This design was run with a modified .lib file in place of the original IHP SG13G2 PDK's. Gate delays, capacitances and power were changed (see the excerpt below), so these are not the results of the original IHP SG13G2. The PDK's .lef, .gds and wire RC files are unchanged.

--- src/rtl/sweep_freq_meter.sv ---
// Hysteresis edge counter / frequency meter for the swept-waveform loopback.
// Optional per-window peak-to-peak tracking is enabled with `define FREQ_METER_PEAK_EN.
module sweep_freq_meter #(
  parameter int DATA_W      = 8,
  parameter int MID         = 128,
  parameter int HYST        = 16,
  parameter int GATE_CYCLES = 50_000_000,
  parameter int CNT_W       = 16
) (
  input  logic              clk_wave,
  input  logic              sys_rst,
  input  logic              en,
  input  logic [DATA_W-1:0] adc_data,
  input  logic              adc_valid,
  output logic [CNT_W-1:0]  freq_out,
  output logic              freq_valid,
  output logic              freq_ovf,
  output logic [DATA_W-1:0] vpp_out
);

  localparam int GW = (GATE_CYCLES > 2) ? $clog2(GATE_CYCLES) : 1;
  localparam logic [DATA_W-1:0] HI_TH     = DATA_W'(MID + HYST);
  localparam logic [DATA_W-1:0] LO_TH     = DATA_W'(MID - HYST);
  localparam logic [GW-1:0]     GATE_LAST = GW'(GATE_CYCLES - 1);
  localparam logic [CNT_W-1:0]  CNT_MAX   = '1;

  typedef enum logic [1:0] {UNK, LOW, HIGH} lvl_t;

  lvl_t             lvl;
  logic [GW-1:0]    gate_cnt;
  logic [CNT_W-1:0] edge_cnt;
  logic             ovf;

  logic             is_hi, is_lo, rise, terminal, sat;
  logic [CNT_W-1:0] edge_nxt;
  logic             ovf_nxt;

  // Next-count values include an edge detected this cycle, so the terminal
  // cycle can report it without a one-cycle hole.
  always_comb begin
    is_hi    = adc_valid && (adc_data >= HI_TH);
    is_lo    = adc_valid && (adc_data <= LO_TH);
    rise     = en && is_hi && (lvl == LOW);
    terminal = en && (gate_cnt == GATE_LAST);
    sat      = (edge_cnt == CNT_MAX);
    edge_nxt = (rise && !sat) ? edge_cnt + 1'b1 : edge_cnt;
    ovf_nxt  = ovf | (rise & sat);
  end

  // Level detector; in-band samples never move it, leaving UNK never counts.
  always_ff @(posedge clk_wave or posedge sys_rst) begin
    if (sys_rst)     lvl <= UNK;
    else if (!en)    lvl <= UNK;
    else if (is_hi)  lvl <= HIGH;
    else if (is_lo)  lvl <= LOW;
  end

  always_ff @(posedge clk_wave or posedge sys_rst) begin
    if (sys_rst) begin
      gate_cnt <= '0;
      edge_cnt <= '0;
      ovf      <= 1'b0;
    end else if (!en || terminal) begin
      gate_cnt <= '0;
      edge_cnt <= '0;
      ovf      <= 1'b0;
    end else begin
      gate_cnt <= gate_cnt + 1'b1;
      edge_cnt <= edge_nxt;
      ovf      <= ovf_nxt;
    end
  end

  // Report registers hold across en-low so the last result stays visible.
  always_ff @(posedge clk_wave or posedge sys_rst) begin
    if (sys_rst) begin
      freq_out   <= '0;
      freq_ovf   <= 1'b0;
      freq_valid <= 1'b0;
    end else begin
      freq_valid <= terminal;
      if (terminal) begin
        freq_out <= edge_nxt;
        freq_ovf <= ovf_nxt;
      end
    end
  end

`ifdef FREQ_METER_PEAK_EN
  logic [DATA_W-1:0] pk_min, pk_max, min_nxt, max_nxt;
  logic              seen, seen_nxt;

  always_comb begin
    min_nxt  = (adc_valid && adc_data < pk_min) ? adc_data : pk_min;
    max_nxt  = (adc_valid && adc_data > pk_max) ? adc_data : pk_max;
    seen_nxt = seen | adc_valid;
  end

  always_ff @(posedge clk_wave or posedge sys_rst) begin
    if (sys_rst) begin
      pk_min <= '1;
      pk_max <= '0;
      seen   <= 1'b0;
    end else if (!en || terminal) begin
      pk_min <= '1;
      pk_max <= '0;
      seen   <= 1'b0;
    end else begin
      pk_min <= min_nxt;
      pk_max <= max_nxt;
      seen   <= seen_nxt;
    end
  end

  always_ff @(posedge clk_wave or posedge sys_rst) begin
    if (sys_rst)       vpp_out <= '0;
    else if (terminal) vpp_out <= seen_nxt ? (max_nxt - min_nxt) : '0;
  end
`else
  assign vpp_out = '0;
`endif

endmodule

--- config.mk ---
export PLATFORM = ihp-sg13g2
export DESIGN_NAME = sweep_freq_meter
export DESIGN_NICKNAME = d
export VERILOG_FILES = /design/src/rtl/sweep_freq_meter.sv
export SDC_FILE = /design/constraint.sdc
export NUM_CORES = 1
export LEC_CHECK = 0
export ABC_AREA = 1
export BUFFER_PORTS_ARGS = -buffer_cell sg13g2_buf_2
export CAP_MARGIN = 30
export CORE_MARGIN = 22
export CORE_UTILIZATION = 30
export CTS_CLUSTER_DIAMETER = 100
export CTS_CLUSTER_SIZE = 6
export DETAILED_ROUTE_END_ITERATION = 16
export LIB_FILES = /design/modified/sg13g2_stdcell_typ_1p20V_25C.lib
export SETUP_SLACK_MARGIN = 0.1
export SLEW_MARGIN = 25
export SYNTH_ARGS = -nofsm -noshare
export SYNTH_HDL_FRONTEND = slang
export SYNTH_SLANG_ARGS = --single-unit
--- constraint.sdc ---
create_clock -name clk_wave -period 1.2 [get_ports clk_wave]
set_input_delay 0.18 -clock clk_wave [delete_from_list [all_inputs] [get_ports clk_wave]]
set_output_delay 0.18 -clock clk_wave [all_outputs]
set_load 0.01 [all_outputs]
--- ihp-sg13g2_excerpts/config.mk ---
# Excerpt of ihp-sg13g2/config.mk
# The design's config.mk overrides what is set with ?=.
export DONT_USE_CELLS += \
sg13g2_lgcp_1 \
sg13g2_sighold \
sg13g2_slgcp_1 \
sg13g2_dfrbp_2
export CORE_MARGIN ?= 17.5
export PLACE_DENSITY ?= 0.65
export MIN_ROUTING_LAYER    ?= Metal2
export MAX_ROUTING_LAYER    ?= Metal5
--- ihp-sg13g2_excerpts/tech.lef ---
# Excerpt of ihp-sg13g2/lef/sg13g2_tech.lef
LAYER Metal2
  TYPE ROUTING ;
  DIRECTION VERTICAL ;
  PITCH 0.48 ;
  WIDTH 0.20 ;
END Metal2
LAYER Metal3
  TYPE ROUTING ;
  DIRECTION HORIZONTAL ;
  PITCH 0.42 ;
  WIDTH 0.20 ;
END Metal3
LAYER Metal4
  TYPE ROUTING ;
  DIRECTION VERTICAL ;
  PITCH 0.48 ;
  WIDTH 0.20 ;
END Metal4
LAYER Metal5
  TYPE ROUTING ;
  DIRECTION HORIZONTAL ;
  PITCH 0.42 ;
  WIDTH 0.20 ;
END Metal5
# Excerpt of ihp-sg13g2/lef/sg13g2_stdcell.lef
SITE CoreSite
  CLASS CORE ;
  SIZE 0.48 BY 3.78 ;
END CoreSite
--- ihp-sg13g2_excerpts/setRC.tcl ---
# Excerpt of ihp-sg13g2/setRC.tcl
# Resistance in kohm and capacitance in pF, per um of wire. Final timing uses extracted values instead.
set_layer_rc -layer Metal2 -resistance 2.53519E-03 -capacitance 1.69121E-04
set_layer_rc -layer Metal3 -resistance 1.54329E-03 -capacitance 1.82832E-04
set_layer_rc -layer Metal4 -resistance 6.31424E-04 -capacitance 1.66454E-04
set_layer_rc -layer Metal5 -resistance 6.84051E-04 -capacitance 8.57431E-05
set_wire_rc -signal -resistance 2.07259E-03 -capacitance 1.73072E-04
set_wire_rc -clock -resistance 2.48603E-03 -capacitance 1.44812E-04
--- ihp-sg13g2_excerpts/modified/cells.lib ---
/* modified .lib (not the original values) */
/* An excerpt, not the whole library; the values are the modified ones that the flow read. Cells:
   for some kinds of gate, the type with the most total area after synthesis (run 1). It also covers
   part of the worst setup path after synthesis (run 1). Delay tables are given for some arcs of
   that path, cut to the rows and columns near its slews and loads. Further tables are examples,
   with their first few index points only. Everything else is left out. */
/* /design/modified/sg13g2_stdcell_typ_1p20V_25C.lib (modified) */
library (sg13g2_stdcell_typ_1p20V_25C) {
  delay_model : table_lookup;
  capacitive_load_unit (1,pf);
  leakage_power_unit : "1pW";
  time_unit : "1ns";
  voltage_unit : "1V";
  nom_voltage : 1.2;
  power_lut_template (POWER_7x7ds1) {
    variable_1 : input_transition_time;
    variable_2 : total_output_net_capacitance;
  }
  lu_table_template (TIMING_DELAY_7x7ds1) {
    variable_1 : input_net_transition;
    variable_2 : total_output_net_capacitance;
  }
  power_lut_template (passive_POWER_7x1ds1) {
    variable_1 : input_transition_time;
  }
  cell (sg13g2_a21oi_1) {
    area : 9.072;
    cell_leakage_power : 82.4234;
    pin (Y) {
      direction : "output";
      function : "!((A1*A2)+B1)";
      max_capacitance : 0.3;
      timing () {
        related_pin : "A1";
        timing_sense : negative_unate;
        timing_type : combinational;
        cell_rise (TIMING_DELAY_7x7ds1) {
          index_1 ("0.0186, 0.0966, 0.174");
          index_2 ("0.001, 0.0234, 0.039");
          values ( \
            "0.0614524, 0.234101, 0.352044", \
            "0.0951686, 0.276622, 0.395121", \
            "0.113625, 0.312372, 0.432379" \
          );
        }
      }
    }
    pin (A1) {
      direction : "input";
      capacitance : 0.00241114;
      rise_capacitance : 0.00238874;
      fall_capacitance : 0.00243354;
    }
    pin (A2) {
      direction : "input";
      capacitance : 0.00243959;
      rise_capacitance : 0.00247666;
      fall_capacitance : 0.00240253;
    }
    pin (B1) {
      direction : "input";
      capacitance : 0.00230263;
      rise_capacitance : 0.00235904;
      fall_capacitance : 0.00224623;
    }
  }
  cell (sg13g2_and3_1) {
    area : 12.7008;
    cell_leakage_power : 101.197;
    pin (X) {
      direction : "output";
      function : "(A*B*C)";
      max_capacitance : 0.3;
      timing () {
        related_pin : "A";
        timing_sense : positive_unate;
        timing_type : combinational;
        cell_rise (TIMING_DELAY_7x7ds1) {
          index_1 ("0.0186, 0.0966, 0.174");
          index_2 ("0.001, 0.0234");
          values ( \
            "0.0656273, 0.120821", \
            "0.088841, 0.144407", \
            "0.10574, 0.162426" \
          );
        }
      }
    }
    pin (A) {
      direction : "input";
      capacitance : 0.00276393;
      rise_capacitance : 0.00275617;
      fall_capacitance : 0.00277168;
    }
    pin (B) {
      direction : "input";
      capacitance : 0.00274071;
      rise_capacitance : 0.00278662;
      fall_capacitance : 0.0026948;
    }
    pin (C) {
      direction : "input";
      capacitance : 0.0027495;
      rise_capacitance : 0.0028085;
      fall_capacitance : 0.0026905;
    }
  }
  cell (sg13g2_buf_1) {
    area : 7.2576;
    cell_leakage_power : 82.7377;
    pin (X) {
      direction : "output";
      function : "A";
      max_capacitance : 0.3;
      timing () {
        related_pin : "A";
        timing_sense : positive_unate;
        timing_type : combinational;
        cell_rise (TIMING_DELAY_7x7ds1) {
          index_1 ("0.0186, 0.0966");
          index_2 ("0.001, 0.0234, 0.039");
          values ( \
            "0.056162, 0.130306, 0.179547", \
            "0.093761, 0.168628, 0.217949" \
          );
        }
      }
    }
    pin (A) {
      direction : "input";
      capacitance : 0.00217285;
      rise_capacitance : 0.00220102;
      fall_capacitance : 0.00214469;
    }
  }
  cell (sg13g2_dfrbpq_1) {
    area : 48.9888;
    cell_leakage_power : 372.677;
    pin (Q) {
      direction : "output";
      function : "IQ";
      max_capacitance : 0.3;
      timing () {
        related_pin : "CLK";
        timing_sense : non_unate;
        timing_type : rising_edge;
        cell_rise (TIMING_DELAY_7x7ds1) {
          index_1 ("0.0186, 0.0966");
          index_2 ("0.001, 0.0234, 0.039");
          values ( \
            "0.143807, 0.203832, 0.243682", \
            "0.178372, 0.238926, 0.278883" \
          );
        }
      }
    }
    pin (CLK) {
      direction : "input";
      capacitance : 0.00199417;
      rise_capacitance : 0.00213793;
      fall_capacitance : 0.00182645;
      internal_power () {
        rise_power (passive_POWER_7x1ds1) {
          index_1 ("0.0186, 0.0966, 0.174");
          values ( \
            "0.0163493, 0.0157775, 0.0158166" \
          );
        }
      }
    }
    pin (D) {
      direction : "input";
      capacitance : 0.00102213;
      rise_capacitance : 0.00101486;
      fall_capacitance : 0.0010294;
    }
    pin (RESET_B) {
      direction : "input";
      capacitance : 0.0036624;
      rise_capacitance : 0.00366954;
      fall_capacitance : 0.00365643;
    }
    ff (IQ,IQN) {
      clear : "RESET_B'";
      clocked_on : "CLK";
      next_state : "D";
    }
  }
  cell (sg13g2_inv_1) {
    area : 5.4432;
    cell_leakage_power : 84.4243;
    pin (Y) {
      direction : "output";
      function : "!(A)";
      max_capacitance : 0.3;
      timing () {
        related_pin : "A";
        timing_sense : negative_unate;
        timing_type : combinational;
        cell_rise (TIMING_DELAY_7x7ds1) {
          index_1 ("0.0186, 0.0966");
          index_2 ("0.001, 0.0234, 0.039");
          values ( \
            "0.0168631, 0.0696155, 0.105072", \
            "0.0326634, 0.104451, 0.14132" \
          );
        }
      }
    }
    pin (A) {
      direction : "input";
      capacitance : 0.00275275;
      rise_capacitance : 0.00280243;
      fall_capacitance : 0.00270308;
    }
  }
  cell (sg13g2_mux2_1) {
    area : 18.144;
    cell_leakage_power : 216.778;
    pin (X) {
      direction : "output";
      function : "(!S*A0)+(S*A1)";
      max_capacitance : 0.3;
      timing () {
        related_pin : "A0";
        timing_sense : positive_unate;
        timing_type : combinational;
        cell_rise (TIMING_DELAY_7x7ds1) {
          index_1 ("0.0186, 0.0966, 0.174");
          index_2 ("0.001, 0.0234, 0.039");
          values ( \
            "0.0824283, 0.156109, 0.202423", \
            "0.119481, 0.193509, 0.239924", \
            "0.144695, 0.219655, 0.266219" \
          );
        }
      }
    }
    pin (A0) {
      direction : "input";
      capacitance : 0.00197419;
      rise_capacitance : 0.00200434;
      fall_capacitance : 0.00194404;
    }
    pin (A1) {
      direction : "input";
      capacitance : 0.00204807;
      rise_capacitance : 0.0020781;
      fall_capacitance : 0.00201805;
    }
    pin (S) {
      direction : "input";
      capacitance : 0.00358572;
      rise_capacitance : 0.00361858;
      fall_capacitance : 0.00355286;
    }
  }
  cell (sg13g2_nand2_1) {
    area : 7.2576;
    cell_leakage_power : 86.1203;
    pin (Y) {
      direction : "output";
      function : "!(A*B)";
      max_capacitance : 0.3;
      timing () {
        related_pin : "A";
        timing_sense : negative_unate;
        timing_type : combinational;
        cell_rise (TIMING_DELAY_7x7ds1) {
          index_1 ("0.0186, 0.0966");
          index_2 ("0.001, 0.0234, 0.039");
          values ( \
            "0.0174929, 0.0668824, 0.100174", \
            "0.0336533, 0.099725, 0.134204" \
          );
        }
      }
      internal_power () {
        related_pin : "B";
        rise_power (POWER_7x7ds1) {
          index_1 ("0.0186, 0.0966, 0.174");
          index_2 ("0.001, 0.0234, 0.039");
          values ( \
            "0.00255114, 0.0027441, 0.00271182", \
            "0.00235163, 0.00256606, 0.00257286", \
            "0.00250378, 0.00248541, 0.00253394" \
          );
        }
      }
    }
    pin (A) {
      direction : "input";
      capacitance : 0.00271277;
      rise_capacitance : 0.00275198;
      fall_capacitance : 0.00267357;
    }
    pin (B) {
      direction : "input";
      capacitance : 0.00279943;
      rise_capacitance : 0.00291027;
      fall_capacitance : 0.00268859;
    }
  }
  cell (sg13g2_nand3_1) {
    area : 9.072;
    pin (Y) {
      direction : "output";
      function : "!(A*B*C)";
      max_capacitance : 0.3;
      timing () {
        related_pin : "A";
        timing_sense : negative_unate;
        timing_type : combinational;
        cell_fall (TIMING_DELAY_7x7ds1) {
          index_1 ("0.0186, 0.0966, 0.174");
          index_2 ("0.001, 0.0234, 0.039");
          values ( \
            "0.0338258, 0.138787, 0.210446", \
            "0.0534539, 0.167152, 0.239219", \
            "0.0659376, 0.194293, 0.267786" \
          );
        }
      }
    }
    pin (A) {
      direction : "input";
      capacitance : 0.00270698;
      rise_capacitance : 0.0027408;
      fall_capacitance : 0.00267317;
    }
    pin (B) {
      direction : "input";
      capacitance : 0.00282892;
      rise_capacitance : 0.00292802;
      fall_capacitance : 0.00272983;
    }
    pin (C) {
      direction : "input";
      capacitance : 0.00280042;
      rise_capacitance : 0.00291423;
      fall_capacitance : 0.0026866;
    }
  }
  cell (sg13g2_nand4_1) {
    area : 10.8864;
    pin (Y) {
      direction : "output";
      function : "!(A*B*C*D)";
      max_capacitance : 0.3;
      timing () {
        related_pin : "A";
        timing_sense : negative_unate;
        timing_type : combinational;
        cell_fall (TIMING_DELAY_7x7ds1) {
          index_1 ("0.0186, 0.0966, 0.174");
          index_2 ("0.001, 0.0234, 0.039");
          values ( \
            "0.0439995, 0.181882, 0.276211", \
            "0.0641285, 0.207516, 0.302198", \
            "0.0783113, 0.233114, 0.328392" \
          );
        }
      }
    }
    pin (A) {
      direction : "input";
      capacitance : 0.00269877;
      rise_capacitance : 0.00272832;
      fall_capacitance : 0.00266921;
    }
    pin (B) {
      direction : "input";
      capacitance : 0.00282972;
      rise_capacitance : 0.00292056;
      fall_capacitance : 0.00273887;
    }
    pin (C) {
      direction : "input";
      capacitance : 0.00284733;
      rise_capacitance : 0.00295011;
      fall_capacitance : 0.00274454;
    }
    pin (D) {
      direction : "input";
      capacitance : 0.00281938;
      rise_capacitance : 0.00293399;
      fall_capacitance : 0.00270477;
    }
  }
  cell (sg13g2_nor2_1) {
    area : 7.2576;
    cell_leakage_power : 87.8989;
    pin (Y) {
      direction : "output";
      function : "!(A+B)";
      max_capacitance : 0.3;
      internal_power () {
        related_pin : "B";
        rise_power (POWER_7x7ds1) {
          index_1 ("0.0186, 0.0966");
          index_2 ("0.001, 0.0234");
          values ( \
            "0.00227585, 0.00270153", \
            "0.00219086, 0.00244346" \
          );
        }
      }
    }
    pin (A) {
      direction : "input";
      capacitance : 0.00228051;
      rise_capacitance : 0.00225914;
      fall_capacitance : 0.00230189;
    }
    pin (B) {
      direction : "input";
      capacitance : 0.00218929;
      rise_capacitance : 0.00224458;
      fall_capacitance : 0.00213401;
    }
  }
  cell (sg13g2_nor2b_2) {
    area : 12.7008;
    pin (Y) {
      direction : "output";
      function : "!(A+!B_N)";
      max_capacitance : 0.6;
      timing () {
        related_pin : "B_N";
        timing_sense : positive_unate;
        timing_type : combinational;
        cell_rise (TIMING_DELAY_7x7ds1) {
          index_1 ("0.0186, 0.0966");
          index_2 ("0.001, 0.0468");
          values ( \
            "0.0675593, 0.184025", \
            "0.100262, 0.216829" \
          );
        }
      }
    }
    pin (A) {
      direction : "input";
      capacitance : 0.00425374;
      rise_capacitance : 0.00437098;
      fall_capacitance : 0.0041365;
    }
    pin (B_N) {
      direction : "input";
      capacitance : 0.00201035;
      rise_capacitance : 0.00204376;
      fall_capacitance : 0.00197694;
    }
  }
  cell (sg13g2_nor3_2) {
    area : 16.3296;
    pin (Y) {
      direction : "output";
      function : "!(A+B+C)";
      max_capacitance : 0.6;
      timing () {
        related_pin : "C";
        timing_sense : negative_unate;
        timing_type : combinational;
        cell_rise (TIMING_DELAY_7x7ds1) {
          index_1 ("0.0186, 0.0966, 0.174");
          index_2 ("0.001, 0.0468");
          values ( \
            "0.0398162, 0.218032", \
            "0.0597936, 0.243242", \
            "0.0720603, 0.269565" \
          );
        }
      }
    }
    pin (A) {
      direction : "input";
      capacitance : 0.00431977;
      rise_capacitance : 0.00427043;
      fall_capacitance : 0.0043691;
    }
    pin (B) {
      direction : "input";
      capacitance : 0.00431385;
      rise_capacitance : 0.00431261;
      fall_capacitance : 0.00431508;
    }
    pin (C) {
      direction : "input";
      capacitance : 0.00417889;
      rise_capacitance : 0.00430736;
      fall_capacitance : 0.0040504;
    }
  }
  cell (sg13g2_o21ai_1) {
    area : 9.072;
    cell_leakage_power : 96.2464;
    pin (Y) {
      direction : "output";
      function : "!((A1+A2)*B1)";
      max_capacitance : 0.3;
      timing () {
        related_pin : "A1";
        timing_sense : negative_unate;
        timing_type : combinational;
        cell_rise (TIMING_DELAY_7x7ds1) {
          index_1 ("0.0186, 0.0966");
          index_2 ("0.001, 0.0234, 0.039");
          values ( \
            "0.0748625, 0.250462, 0.370702", \
            "0.10679, 0.286756, 0.407313" \
          );
        }
      }
    }
    pin (A1) {
      direction : "input";
      capacitance : 0.00350641;
      rise_capacitance : 0.00360275;
      fall_capacitance : 0.00341008;
    }
    pin (A2) {
      direction : "input";
      capacitance : 0.00347422;
      rise_capacitance : 0.00366864;
      fall_capacitance : 0.00327981;
    }
    pin (B1) {
      direction : "input";
      capacitance : 0.00333802;
      rise_capacitance : 0.0034316;
      fall_capacitance : 0.00324443;
    }
  }
  cell (sg13g2_or4_1) {
    area : 14.5152;
    cell_leakage_power : 83.153;
    pin (X) {
      direction : "output";
      function : "(A+B+C+D)";
      max_capacitance : 0.3;
      timing () {
        related_pin : "A";
        timing_sense : positive_unate;
        timing_type : combinational;
        cell_rise (TIMING_DELAY_7x7ds1) {
          index_1 ("0.0186, 0.0966");
          index_2 ("0.001, 0.0234");
          values ( \
            "0.0749805, 0.152282", \
            "0.122799, 0.199931" \
          );
        }
      }
    }
    pin (A) {
      direction : "input";
      capacitance : 0.00194089;
      rise_capacitance : 0.00195076;
      fall_capacitance : 0.00193101;
    }
    pin (B) {
      direction : "input";
      capacitance : 0.00187286;
      rise_capacitance : 0.00189919;
      fall_capacitance : 0.00184654;
    }
    pin (C) {
      direction : "input";
      capacitance : 0.00184829;
      rise_capacitance : 0.00188653;
      fall_capacitance : 0.00181007;
    }
    pin (D) {
      direction : "input";
      capacitance : 0.00178672;
      rise_capacitance : 0.00186493;
      fall_capacitance : 0.00170851;
    }
  }
  cell (sg13g2_tielo) {
    area : 7.2576;
    cell_leakage_power : 38.7582;
    pin (L_LO) {
      direction : "output";
      function : "0";
    }
  }
  cell (sg13g2_xnor2_1) {
    area : 14.5152;
    cell_leakage_power : 249.302;
    pin (Y) {
      direction : "output";
      function : "!(A^B)";
      max_capacitance : 0.3;
      timing () {
        related_pin : "A";
        timing_sense : non_unate;
        timing_type : combinational;
        cell_rise (TIMING_DELAY_7x7ds1) {
          index_1 ("0.0186, 0.0966");
          index_2 ("0.001, 0.0234");
          values ( \
            "0.0511323, 0.17523", \
            "0.0770215, 0.205468" \
          );
        }
      }
    }
    pin (A) {
      direction : "input";
      capacitance : 0.00584666;
      rise_capacitance : 0.00588118;
      fall_capacitance : 0.00581214;
    }
    pin (B) {
      direction : "input";
      capacitance : 0.00529184;
      rise_capacitance : 0.00531399;
      fall_capacitance : 0.00526969;
    }
  }
}
The following results are with the modified .lib, not the original.
# Word-level counts from Yosys, hierarchy flattened
# Index checks and enable logic that the tools add are counted.
# op_classes
bitwise_logic	2
eq_ne	4
reduce_logical	9
n_mux	7
addsub	2
n_lt_le_gt_ge	2
# ops
cell	count
16-bit two-way mux	2
26-bit by 1-bit adder with 26-bit output (second input constant)	1
26-bit == test (second input constant)	1
26-bit two-way mux	1
16-bit by 1-bit adder with 16-bit output (second input constant)	1
16-bit == test (second input constant)	1
8-bit greater-or-equal comparator (second input constant)	1
8-bit by 7-bit less-or-equal comparator with 1-bit output (second input constant)	1
1-bit logical AND	6
2-bit two-way mux	3
3-bit by 1-bit inequality test with 1-bit output (second input constant)	1
2-bit by 1-bit == test with 1-bit output (second input constant)	1
1-bit zero test	2
1-bit bitwise AND	1
1-bit logical OR	1
1-bit two-way mux	1
1-bit bitwise OR	1
# word_totals
output_inout_bits	26
in_bits	12
ff_bits	63
word_cells	33

# Depth between registers and ports, before layout
# Gate-level depths: netlist (run 1).
# depth
word_depth	7
ltp_mapped	14
ltp_nobuf	14

# Worst setup path before layout (run 1)
# No wires, ideal clock.
# synth_timing
path_type	register -> register
startpoint	register gate_cnt[0]
endpoint	register gate_cnt[25]
t_required_ns	1.093
stages_incl_launch_ff	10
period_less_slack_ns	1.126
arrival_time_ns	1.019
path_buffers	0
slack_ns	0.074
setup_ns	0.107
path_cell_list	dfrbpq_1 > nand3_1 > nor3_2 > nand4_1 > nor3_2 > nand4_1 > nor3_2 > nand3_1 > nand2_1 > nor2b_2
# synth_via
elab_chain_cells	4
elab_cells_between_ends	5
classes_between	add/sub: 1; eq/ne: 1; mux: 1; reduce/logical: 2
# synth_lines
element	line	source
start: declaration	30	logic [GW-1:0] gate_cnt;
start signal: assignment	68	gate_cnt <= gate_cnt + 1'b1;
parallel branches: the longest is 3 deep, another holds 26-bit by 1-bit adder with 26-bit output	n/a	
26-bit two-way mux (*)	63	end else if (!en || terminal) begin
# Mark *: on every way between the ends.
# A chain may end at the register's enable or synchronous reset.

# Worst setup path after layout (run 1)
# layout_timing
startpoint	register gate_cnt[2]
endpoint	register freq_out[2]
# layout_via
elab_chain_cells	2
# layout_lines
element	line	source
26-bit == test	44	terminal = en && (gate_cnt == GATE_LAST);
1-bit logical AND	44	
end signal: assignment	83	freq_out <= edge_nxt;
end: declaration	15	output logic [CNT_W-1:0] freq_out,
# Every way passes these cells.

# Use of the excerpt's cells after synthesis (run 1)
# synth_cell_usage
cell	count	total_area_um2
dfrbpq_1	63	3086.3
nand2_1	56	406.4
nor2_1	41	297.6
inv_1	43	234.1
nand3_1	18	163.3
nand4_1	10	108.9
o21ai_1	12	108.9
and3_1	8	101.6
buf_1	10	72.6
xnor2_1	5	72.6
nor3_2	4	65.3
mux2_1	3	54.4
nor2b_2	2	25.4
or4_1	1	14.5
a21oi_1	1	9.1
tielo	1	7.3
other types (11)	57	549.8
total	335	5377.9

# Worst setup path after synthesis (run 1), arc by arc
# No wires, ideal clock.
# synth_path_start
path_type	register -> register
launch_clk_at_ns	0.0000
# synth_arcs
cell	arc	edges	input_transition_ns	load_pF	arc_delay_ns
dfrbpq_1	CLK to Q	rise to rise	0.0000	0.0100	0.1597
nand3_1	A to Y	rise to fall	0.0476	0.0116	0.0926
nor3_2	C to Y	fall to rise	0.0934	0.0100	0.0948
nand4_1	A to Y	rise to fall	0.0929	0.0089	0.1136
nor3_2	C to Y	fall to rise	0.1081	0.0100	0.0979
nand4_1	A to Y	rise to fall	0.0947	0.0129	0.1400
nor3_2	C to Y	fall to rise	0.1392	0.0179	0.1369
nand3_1	A to Y	rise to fall	0.1372	0.0054	0.0837
nand2_1	A to Y	fall to rise	0.0673	0.0020	0.0304
nor2b_2	B_N to Y	rise to rise	0.0224	0.0010	0.0692
# synth_capture
arrival_time_ns	1.0186
t_required_ns	1.0929
slack_ns	0.0743

The following results are with the modified .lib, not the original.
==> metrics.cfg, run 1 <==
[sta]
min_period_ps = 1220
max_slew_margin_pct = 91.9
worst_pin_slew_ps = 204
fin_worst_skew_ps = 3.40
setup_viol = 11
slew_viol_final = 0
setup_slack_ps = -21.7
hold_viol = 0
fin_tns_setup_ps = -106
clock.fmax_mhz = 819
drv_fanout = 1
timing.final.crit_share_pct = 102
rsz0062_at_grt = yes

[synthesis]
synth_area_um2 = 5380
ys_ff_latch = 63
synth_flop_cell = dfrbpq_1
syn_inst = 335
yosysWarnings = 1
ys_seq_area_share_pct = 57.4
avgSynthCellArea_um2 = 16.1
synth_cell_types = 27

[cts]
cts_tree = built
clk_pin_slew_ps = 30
clockBufferDepth = 2
cts_sinks = 63
insertion_delay_ps = 370
cts_buffers = 17
cts-root-buf = buf_4
ctsHtreeMaxLevel = 4

[worst_setup_path]
endpoint_kind = flop
crit_fanout = 6
worstPathRequired_ps = 1450
reg2reg_slack_ps = -20
cp_data_arrival_time_ps = 1470
timing_worst_setup_path_type = reg2reg
setup.worst_path.start_class = flop

[global_routing]
grt_usage_pct = 4.31
grt_remaining_overflow = 0
grt_pass1_wl_mm = 15.3
antenna_found_initial = 0
grt_pass1_vias = 2502
grt_max_degree = 17

[outcome]
status = complete, but fails checks
violations = max-fanout violations, negative setup slack

[floorplan]
num_rows = 35
die_y_um = 178
core_um2 = 17700
nWellTaps = 0
die_x_um = 178
initial_utilization_pct = 30.5
pin_count = 38
die_area_um2 = 31600

[pwr]
total_power_w = 0.00588
power.density_nw_per_um2 = 863
p_sw_w = 0.000562
p_sw_share_pct = 9.55
p_comb_share_pct = 2.1
p_int_w = 0.00532
power_frac_clock_pct = 26.5
leakagePower_nw = 490
pwr-share-seq_pct = 71.4
vdd_drop_max_mv = 11.9

[placed_design]
place_ws_ps = -43.5
routabilityCongestion = 0.477
io_buffers = 29
dp_hpwl_mm = 7.13

[route]
wl_mm = 9.48
vias = 2353
via_per_inst = 5.38
drc = 0
dr.pass1.iters = 4
first_iter_violations = 117
wl_per_cell_um = 21.7
drtAntennaViolNets = 0

[min_path]
hp-class = in2reg

[layout]
final_common_cell = dfrbpq_1
post-route-util_pct = 38.6
nFillCells = 1131
drive_gt1_share_pct = 24.5
area_growth_pct = 26.7
n_antenna_cell = 0
fin_nets = 450
mostFrequentLayoutCells = dfrbpq_1 (63), nand2_1 (48), buf_1 (42), inv_1 (39), buf_2 (38)

[flow_run]
drv_cap = 0

logic make-up after synthesis:
logic type / count (synthesis) / share of synthesized area (%)
simple gates: 188 / 30.3
other cells: 1 / 0.135
buf+inv: 58 / 6.55
xor+xnor: 9 / 2.43
flops: 63 / 57.4
compound gates: 13 / 2.19
mux: 3 / 1.01
critical path, cell delays in order (launching register included):
cell and delay (ps):
dfrbpq_1 170, nand3_1 90, nor3_2 100, buf_1 130
nand2_2 40, inv_2 30, nand2_2 30, inv_2 20
nand4_1 80, buf_4 120, buf_8 100, buf_2 110
nand2_1 30, o21ai_1 50
stage by stage:
stage	hold WS (ps)	instance area [µm²]	std cells
final	74.1	6810	437
after global routing	54.4	6810	437
after CTS	11.1	6740	433
after detailed placement	247	5980	402
after global placement	241	5980	402
after floorplan	225	5430	342
final cells by class:
type,instances,area (µm²),share of cell area (%)
Inverter,45,263,3.86
Sequential cell,63,3090,45.3
Multi-Input combinational cell,213,2070,30.3
Tie cell,8,58.1,0.852
Clock buffer,18,399,5.86
Timing Repair Buffer,90,942,13.8
synth_stat cells, types with 4 or more instances:
master     n  area [µm²]
dfrbpq_1  63        3090
and3_1     8         102
xor2_1     4        58.1
nor3_2     4        65.3
xnor2_1    5        72.6
nor2b_1    6        54.4
inv_1     43         234
nand4_1   10         109
nand2_1   56         406
nand3_1   18         163
nor2_1    41         298
nand2b_1   5        45.4
and2_1     6        54.4
buf_1     10        72.6
o21ai_1   12         109
nor3_1    24         218
layer usage:
layer	vias to the layer above	GRT usage, %	wire [µm]	share of wire (%)
Metal1	1317	-	-	-
Metal2	1007	11.5	5640	59
Metal3	27	6.38	3620	38
Metal4	2	0	197	2.1
Metal5	-	0	20	0.21
state kept, by name, summed over array words and instances (netlist names):
register and flops:
edge_cnt 16, freq_valid 1, freq_out 16, gate_cnt 26
ovf 1, lvl 2, freq_ovf 1
final timing paths:
kind,cells after the start,to,from
max,13,freq_out[2]$_DFFE_PP0P_,gate_cnt[2]$_DFF_PP0_
min,5,lvl[1]$_DFFE_PP0P_,adc_data[7]
max reg2reg,13,freq_out[2]$_DFFE_PP0P_,gate_cnt[2]$_DFF_PP0_
min reg2reg,2,freq_out[15]$_DFFE_PP0P_,freq_out[15]$_DFFE_PP0P_
max in group asynchronous,4,lvl[1]$_DFFE_PP0P_,sys_rst
min in group asynchronous,2,gate_cnt[13]$_DFF_PP0_,sys_rst
power groups by stage:
stage | clock, W | sequential, W | combinational [W]
3_3_place_gp | 0 | 0.00424 | 0.0000926
3_5_place_dp | 0 | 0.00424 | 0.0000967
6_report | 0.00156 | 0.00420 | 0.000125
5_1_grt | 0.00168 | 0.00419 | 0.000138
2_1_floorplan | 0 | 0.00424 | 0.0000507
4_1_cts | 0.00159 | 0.00420 | 0.000120
repair_timing:
| action | 4_1_cts | 5_1_grt |
|---|---|---|
| setup buffers | 13 | 3 |
| resized for setup | 39 | 9 |
| hold endpoints to repair | 0 | 1 |
| pin swaps | 5 | 2 |
| gates cloned | 0 | 0 |
| endpoints found under the setup margin | 43 | 59 |
| hold buffers | 0 | 1 |
Note: power is estimated with default switching activity, not from simulation.
==> inputs of run 2 (changes only) <==
--- a/config.mk
+++ b/config.mk
@@ -8,5 +8,4 @@
 export ABC_AREA = 1
 export BUFFER_PORTS_ARGS = -buffer_cell sg13g2_buf_2
-export CAP_MARGIN = 30
 export CORE_MARGIN = 22
 export CORE_UTILIZATION = 30
==> constraint.sdc (replaced) <==
create_clock -name clk_wave -period 1.2 [get_ports clk_wave]
set_input_delay 0.12 -clock clk_wave [delete_from_list [all_inputs] [get_ports clk_wave]]
set_output_delay 0.12 -clock clk_wave [all_outputs]
set_load 0.01 [all_outputs]
The following results are with the modified .lib, not the original.
==> metrics.cfg, run 2 (synthesis results as in run 1) <==
[global_routing]
grt_max_degree = 17  ; unchanged
grt_usage_pct = 4.32  ; was 4.31%
grt_pass1_wl_mm = 15.4  ; was 15.3 mm
grt_pass1_vias = 2507  ; was 2502
grt_remaining_overflow = 0  ; unchanged
antenna_found_initial = 0  ; unchanged

[floorplan]
nWellTaps = 0  ; unchanged
num_rows = 35  ; unchanged
initial_utilization_pct = 30.5  ; unchanged
core_um2 = 17700  ; unchanged
pin_count = 38  ; unchanged
die_y_um = 178  ; unchanged
die_area_um2 = 31600  ; unchanged
die_x_um = 178  ; unchanged

[route]
drc = 0  ; unchanged
metal4_wirelength_um = 188  ; was 197 µm
wl_per_cell_um = 22.0  ; was 21.7 µm
dr.pass1.iters = 4  ; unchanged
vias = 2411  ; was 2353
first_iter_violations = 144  ; was 117
wl_metal3_mm = 3.78  ; was 3.62 mm
drtAntennaViolNets = 0  ; unchanged
via_per_inst = 5.52  ; was 5.38
wl_mm = 9.59  ; was 9.48 mm
metal2_length_mm = 5.62  ; was 5.64 mm

[layout]
fin_nets = 450  ; unchanged
multi_input_area_um2 = 2050  ; was 2070 µm²
regMostFlops = gate_cnt  ; unchanged
nFillCells = 1124  ; was 1131
largestRegisters = gate_cnt x26, edge_cnt x16, freq_out x16  ; unchanged
largest_reg_flops = 26  ; unchanged
drive_gt1_share_pct = 24.5  ; unchanged
n_antenna_cell = 0  ; unchanged
mostFrequentLayoutCells = dfrbpq_1 (63), nand2_1 (49), inv_1 (40), buf_2 (39), buf_1 (37)  ; was dfrbpq_1 (63), nand2_1 (48), buf_1 (42), inv_1 (39), buf_2 (38)
fin_area_um2 = 6770  ; was 6810 µm²
area_growth_pct = 25.9  ; was 26.7%
regArea_um2 = 3090  ; unchanged
final_common_cell = dfrbpq_1  ; unchanged

[sta]
min_period_ps = 1220  ; about the same
timing.final.crit_share_pct = 102  ; about the same
worst_pin_slew_ps = 207  ; was 204 ps
rsz0062_at_grt = yes  ; unchanged
fin_worst_skew_ps = 3.43  ; was 3.40 ps
max_slew_margin_pct = 91.8  ; was 91.9%
setup_viol = 5  ; was 11
fin_tns_setup_ps = -50.0  ; was -106 ps
clock.fmax_mhz = 819  ; about the same
drv_fanout = 1  ; unchanged
hold_viol = 0  ; unchanged
setup_slack_ps = -20.4  ; was -21.7 ps
slew_viol_final = 0  ; unchanged

[worst_setup_path]
cp_data_arrival_time_ps = 1480  ; was 1470 ps
setup.worst_path.start_class = flop  ; unchanged
worstPathRequired_ps = 1460  ; was 1450 ps
endpoint_kind = flop  ; unchanged
crit_fanout = 7  ; was 6
timing_worst_setup_path_type = reg2reg  ; unchanged

[outcome]
status = complete, but fails checks  ; unchanged
violations = max-fanout violations, negative setup slack  ; unchanged

[pwr]
power.density_nw_per_um2 = 867  ; was 863 nW/µm²
leakagePower_nw = 493  ; was 490 nW
total_power_w = 0.00587  ; was 0.00588 W
vdd_drop_max_mv = 14.7  ; was 11.9 mV

[cts]
cts_buffers = 17  ; unchanged
cts_tree = built  ; unchanged
clockBufferDepth = 2  ; unchanged
cts_sinks = 63  ; unchanged
cts-root-buf = buf_4  ; unchanged
insertion_delay_ps = 370  ; about the same
ctsHtreeMaxLevel = 4  ; unchanged
clk_pin_slew_ps = 30  ; about the same

[placed_design]
io_buffers = 29  ; unchanged
place_ws_ps = -31.4  ; was -43.5 ps
routabilityCongestion = 0.477  ; about the same
place_area_um2 = 5910  ; was 5980 µm²
dp_hpwl_mm = 7.04  ; was 7.13 mm

[flow_run]
drv_cap = 0  ; unchanged

[min_path]
hp-class = in2reg  ; unchanged

run 2: timing repair:
action                                  4_1_cts  5_1_grt
endpoints found under the setup margin       46       58
cloned                                        0        0
hold buffers                                  3        0
resized for setup                            20       29
hold endpoints to repair                      1        0
setup buffers                                16        5
pin swaps                                     5        5
run 2: worst paths after layout:
path / from / endpoint / slack, ps / depth (start not counted)
worst max register to register: gate_cnt[1]$_DFF_PP0_ / gate_cnt[25]$_DFF_PP0_ / -20 / 9
worst max-delay path: gate_cnt[1]$_DFF_PP0_ / gate_cnt[25]$_DFF_PP0_ / -20 / 9
min in group asynchronous: sys_rst / freq_out[8]$_DFFE_PP0P_ / 50 / 2
max in group asynchronous: sys_rst / gate_cnt[9]$_DFF_PP0_ / 770 / 4
worst min register to register: freq_out[15]$_DFFE_PP0P_ / freq_out[15]$_DFFE_PP0P_ / 250 / 2
worst min-delay path: en / gate_cnt[5]$_DFF_PP0_ / 20 / 3
run 2: layer usage:
metal	vias to the layer above	part of all wire (%)	global-route usage, %
Metal1	1316	-	-
Metal2	1064	59	11.3
Metal3	31	39	6.46
Metal4	0	2.0	0.116
Metal5	-	0	0
run 2: layout make-up:
type | instances | share of cell area (%)
flip-flops and latches | 63 | 45.6
multi-input cells | 213 | 30.2
repair buffers | 90 | 13.6
clock buffers | 18 | 5.89
inverters | 45 | 3.86
tie cells | 8 | 0.857
run 2: report_power, final:
group	total, W	switching [W]	internal, W
Combinational	0.000123	0.0000638	0.0000589
Sequential	0.00420	0.00000335	0.00420
Clock	0.00155	0.000487	0.00106
run 2: worst max-delay path: stages, from the launching register on:
cell	delay, ps
dfrbpq_1	170
nand3_1	90
nor3_2	110
nand4_1	110
nor3_2	90
nand4_1	160
nor3_2	180
nand3_1	100
nand2_1	30
nor2b_2	70
run 2: stage by stage:
stage                     cells  utilization (%)  hold slack (ps)
final                       437             38.4             18.9
after global routing        437             38.4             21.6
after CTS                   432             37.5            0.930
after detailed placement    395             33.5              245
after global placement      395             33.5              241
after floorplan             342                -              198
==> inputs of run 3 (changes only) <==
Settings changed: SETUP_SLACK_MARGIN 0.1 to 0.3.
The following results are with the modified .lib, not the original.
==> metrics.cfg, run 3 (synthesis results as in run 1) <==
[layout]
mostFrequentLayoutCells = dfrbpq_1 (60), buf_1 (55), nand2_1 (40), buf_2 (38), inv_1 (35)  ; was dfrbpq_1 (63), nand2_1 (49), inv_1 (40), buf_2 (39), buf_1 (37)
largestRegisters = gate_cnt x26, edge_cnt x16, freq_out x16  ; unchanged
stdcell_count = 457  ; was 437
nFillCells = 1097  ; was 1124
drive_gt1_share_pct = 31.1  ; was 24.5%
regMostFlops = gate_cnt  ; unchanged
n_antenna_cell = 0  ; unchanged
fin_nets = 456  ; was 450
final_common_cell = dfrbpq_1  ; unchanged
largest_reg_flops = 26  ; unchanged
area_growth_pct = 34.3  ; was 25.9%

[floorplan]
core_um2 = 17700  ; unchanged
die_x_um = 178  ; unchanged
pin_count = 38  ; unchanged
num_rows = 35  ; unchanged
nWellTaps = 0  ; unchanged
die_area_um2 = 31600  ; unchanged
die_y_um = 178  ; unchanged
initial_utilization_pct = 30.5  ; unchanged

[placed_design]
routabilityCongestion = 0.478  ; was 0.477
io_buffers = 29  ; unchanged
dp.cells = 389  ; was 395
dp_hpwl_mm = 6.96  ; was 7.04 mm

[worst_setup_path]
cpMaxStageDelayCell = nor3_2  ; unchanged
cp_num_buf_inv = 0  ; unchanged
critPathMostFrequentCell = nor3_2  ; unchanged
worstPathRequired_ps = 1470  ; was 1460 ps
crit_fanout = 7  ; unchanged
setup.worst_path.start_class = flop  ; unchanged
worstPathCellList = nand3_1, nor3_2, nand4_1, nor3_2, nand4_1, nor3_2, nand3_1, nand2_1, nor2b_2  ; unchanged
crit_family = simple AND/OR/NAND/NOR gates  ; unchanged
endpoint_kind = flop  ; unchanged
timing_worst_setup_path_type = reg2reg  ; unchanged
critPathMaxStageDelay_ps = 180  ; about the same
cp_data_arrival_time_ps = 1460  ; was 1480 ps

[route]
drc = 0  ; unchanged
wl_metal3_mm = 3.88  ; was 3.78 mm
via_per_inst = 5.43  ; was 5.52
wl_mm = 9.90  ; was 9.59 mm
vias = 2483  ; was 2411
metal4_wirelength_um = 232  ; was 188 µm
drtAntennaViolNets = 0  ; unchanged
first_iter_violations = 104  ; was 144
dr.pass1.iters = 4  ; unchanged
metal2_length_mm = 5.80  ; was 5.62 mm
wl_per_cell_um = 21.7  ; was 22.0 µm

[flow_run]
drv_cap = 0  ; unchanged

[sta]
min_period_ps = 1200  ; was 1220 ps
slew_viol_final = 0  ; unchanged
timing.final.crit_share_pct = 99.7  ; was 102%
worst_pin_slew_ps = 209  ; was 207 ps
hold_ws_ps = 5.94  ; was 18.9 ps
max_slew_margin_pct = 91.7  ; was 91.8%
clock.fmax_mhz = 836  ; was 819 MHz
drv_fanout = 1  ; unchanged
hold_viol = 0  ; unchanged
rsz0062_at_grt = yes  ; unchanged
fin_worst_skew_ps = 4.36  ; was 3.43 ps
setup_viol = 0  ; was 5

[global_routing]
grt_remaining_overflow = 0  ; unchanged
grt_pass1_wl_mm = 15.9  ; was 15.4 mm
antenna_found_initial = 0  ; unchanged
grt_pass1_vias = 2558  ; was 2507
grt_usage_pct = 4.44  ; was 4.32%
grt_max_degree = 17  ; unchanged

[outcome]
violations = max-fanout violations  ; was max-fanout violations, negative setup slack
status = complete, but fails checks  ; unchanged

[cts]
insertion_delay_ps = 370  ; about the same
ctsHtreeMaxLevel = 4  ; unchanged
clockBufferDepth = 2  ; unchanged
cts_tree = built  ; unchanged
cts_sinks = 63  ; unchanged
cts-root-buf = buf_4  ; unchanged
clk_pin_slew_ps = 40  ; was 30 ps
cts_buffers = 17  ; unchanged

[pwr]
power.density_nw_per_um2 = 845  ; was 867 nW/µm²
vdd_drop_max_mv = 17.8  ; was 14.7 mV
leakagePower_nw = 481  ; was 493 nW

[min_path]
hp-class = in2reg  ; unchanged

## run 3: timing repair
action                     in CTS  in global routing
setup endpoints to repair      59                 61
hold buffers                    5                  0
resized for setup              53                 30
hold endpoints to repair        4                  0
setup buffers                  19                 13
pin swaps                      19                 25
cloned                          0                  0
## run 3: path summary, 6_finish.rpt
kind / to / slack [ps] / depth (start not counted) / start
max in group asynchronous: freq_out[0]$_DFFE_PP0P_ / 380 / 5 / sys_rst
setup reg to reg: gate_cnt[25]$_DFF_PP0_ / 4 / 9 / gate_cnt[2]$_DFF_PP0_
min in group asynchronous: freq_out[12]$_DFFE_PP0P_ / 410 / 3 / sys_rst
hold / removal: lvl[1]$_DFFE_PP0P_ / 6 / 5 / adc_data[7]
hold reg to reg: freq_out[14]$_DFFE_PP0P_ / 250 / 2 / freq_out[14]$_DFFE_PP0P_
setup / recovery: gate_cnt[25]$_DFF_PP0_ / 4 / 9 / gate_cnt[2]$_DFF_PP0_
## run 3: cell type report
class,count,area [µm²],area share [%]
sequential,63,3090,42.8
multi-input combinational,213,2180,30.2
timing repair buffer,96,1110,15.4
clock buffer,32,501,6.93
inverter,45,281,3.89
tie,8,58.1,0.804
## run 3: power by group
group | internal [W] | switching [W] | total (W)
registers | 0.00419 | 0.00000339 | 0.00420
clock network | 0.00120 | 0.000558 | 0.00176
logic | 0.0000719 | 0.0000695 | 0.000141
total | 0.00547 | 0.000631 | 0.00610
## run 3: per-layer routing
metal	part of all wire [%]	GRT usage, %
Metal2	59	11.9
Metal3	39	6.56
Metal4	2.3	0
Metal5	0	0
## run 3: through the flow
step | setup WS [ps] | util, % | TNS (ps) | cell area (µm²) | total power (W)
floorplan | 75.1 | - | 0 | 5510 | 0.00430
global placement | 34.2 | 33.5 | 0 | 5920 | 0.00434
detailed placement | 15.2 | 33.5 | 0 | 5920 | 0.00434
CTS | 44.3 | 39.4 | 0 | 6960 | 0.00613
global route | -76.1 | 40.9 | -1750 | 7220 | 0.00625
finish | 3.60 | 40.9 | 0 | 7220 | 0.00610
## run 3: worst reg2reg max path, stage delays in order (launching register included)
cell      delay (ps)
dfrbpq_1         170
nand3_1           90
nor3_2           110
nand4_1          100
nor3_2            80
nand4_1          150
nor3_2           180
nand3_1          100
nand2_1           30
nor2b_2           70
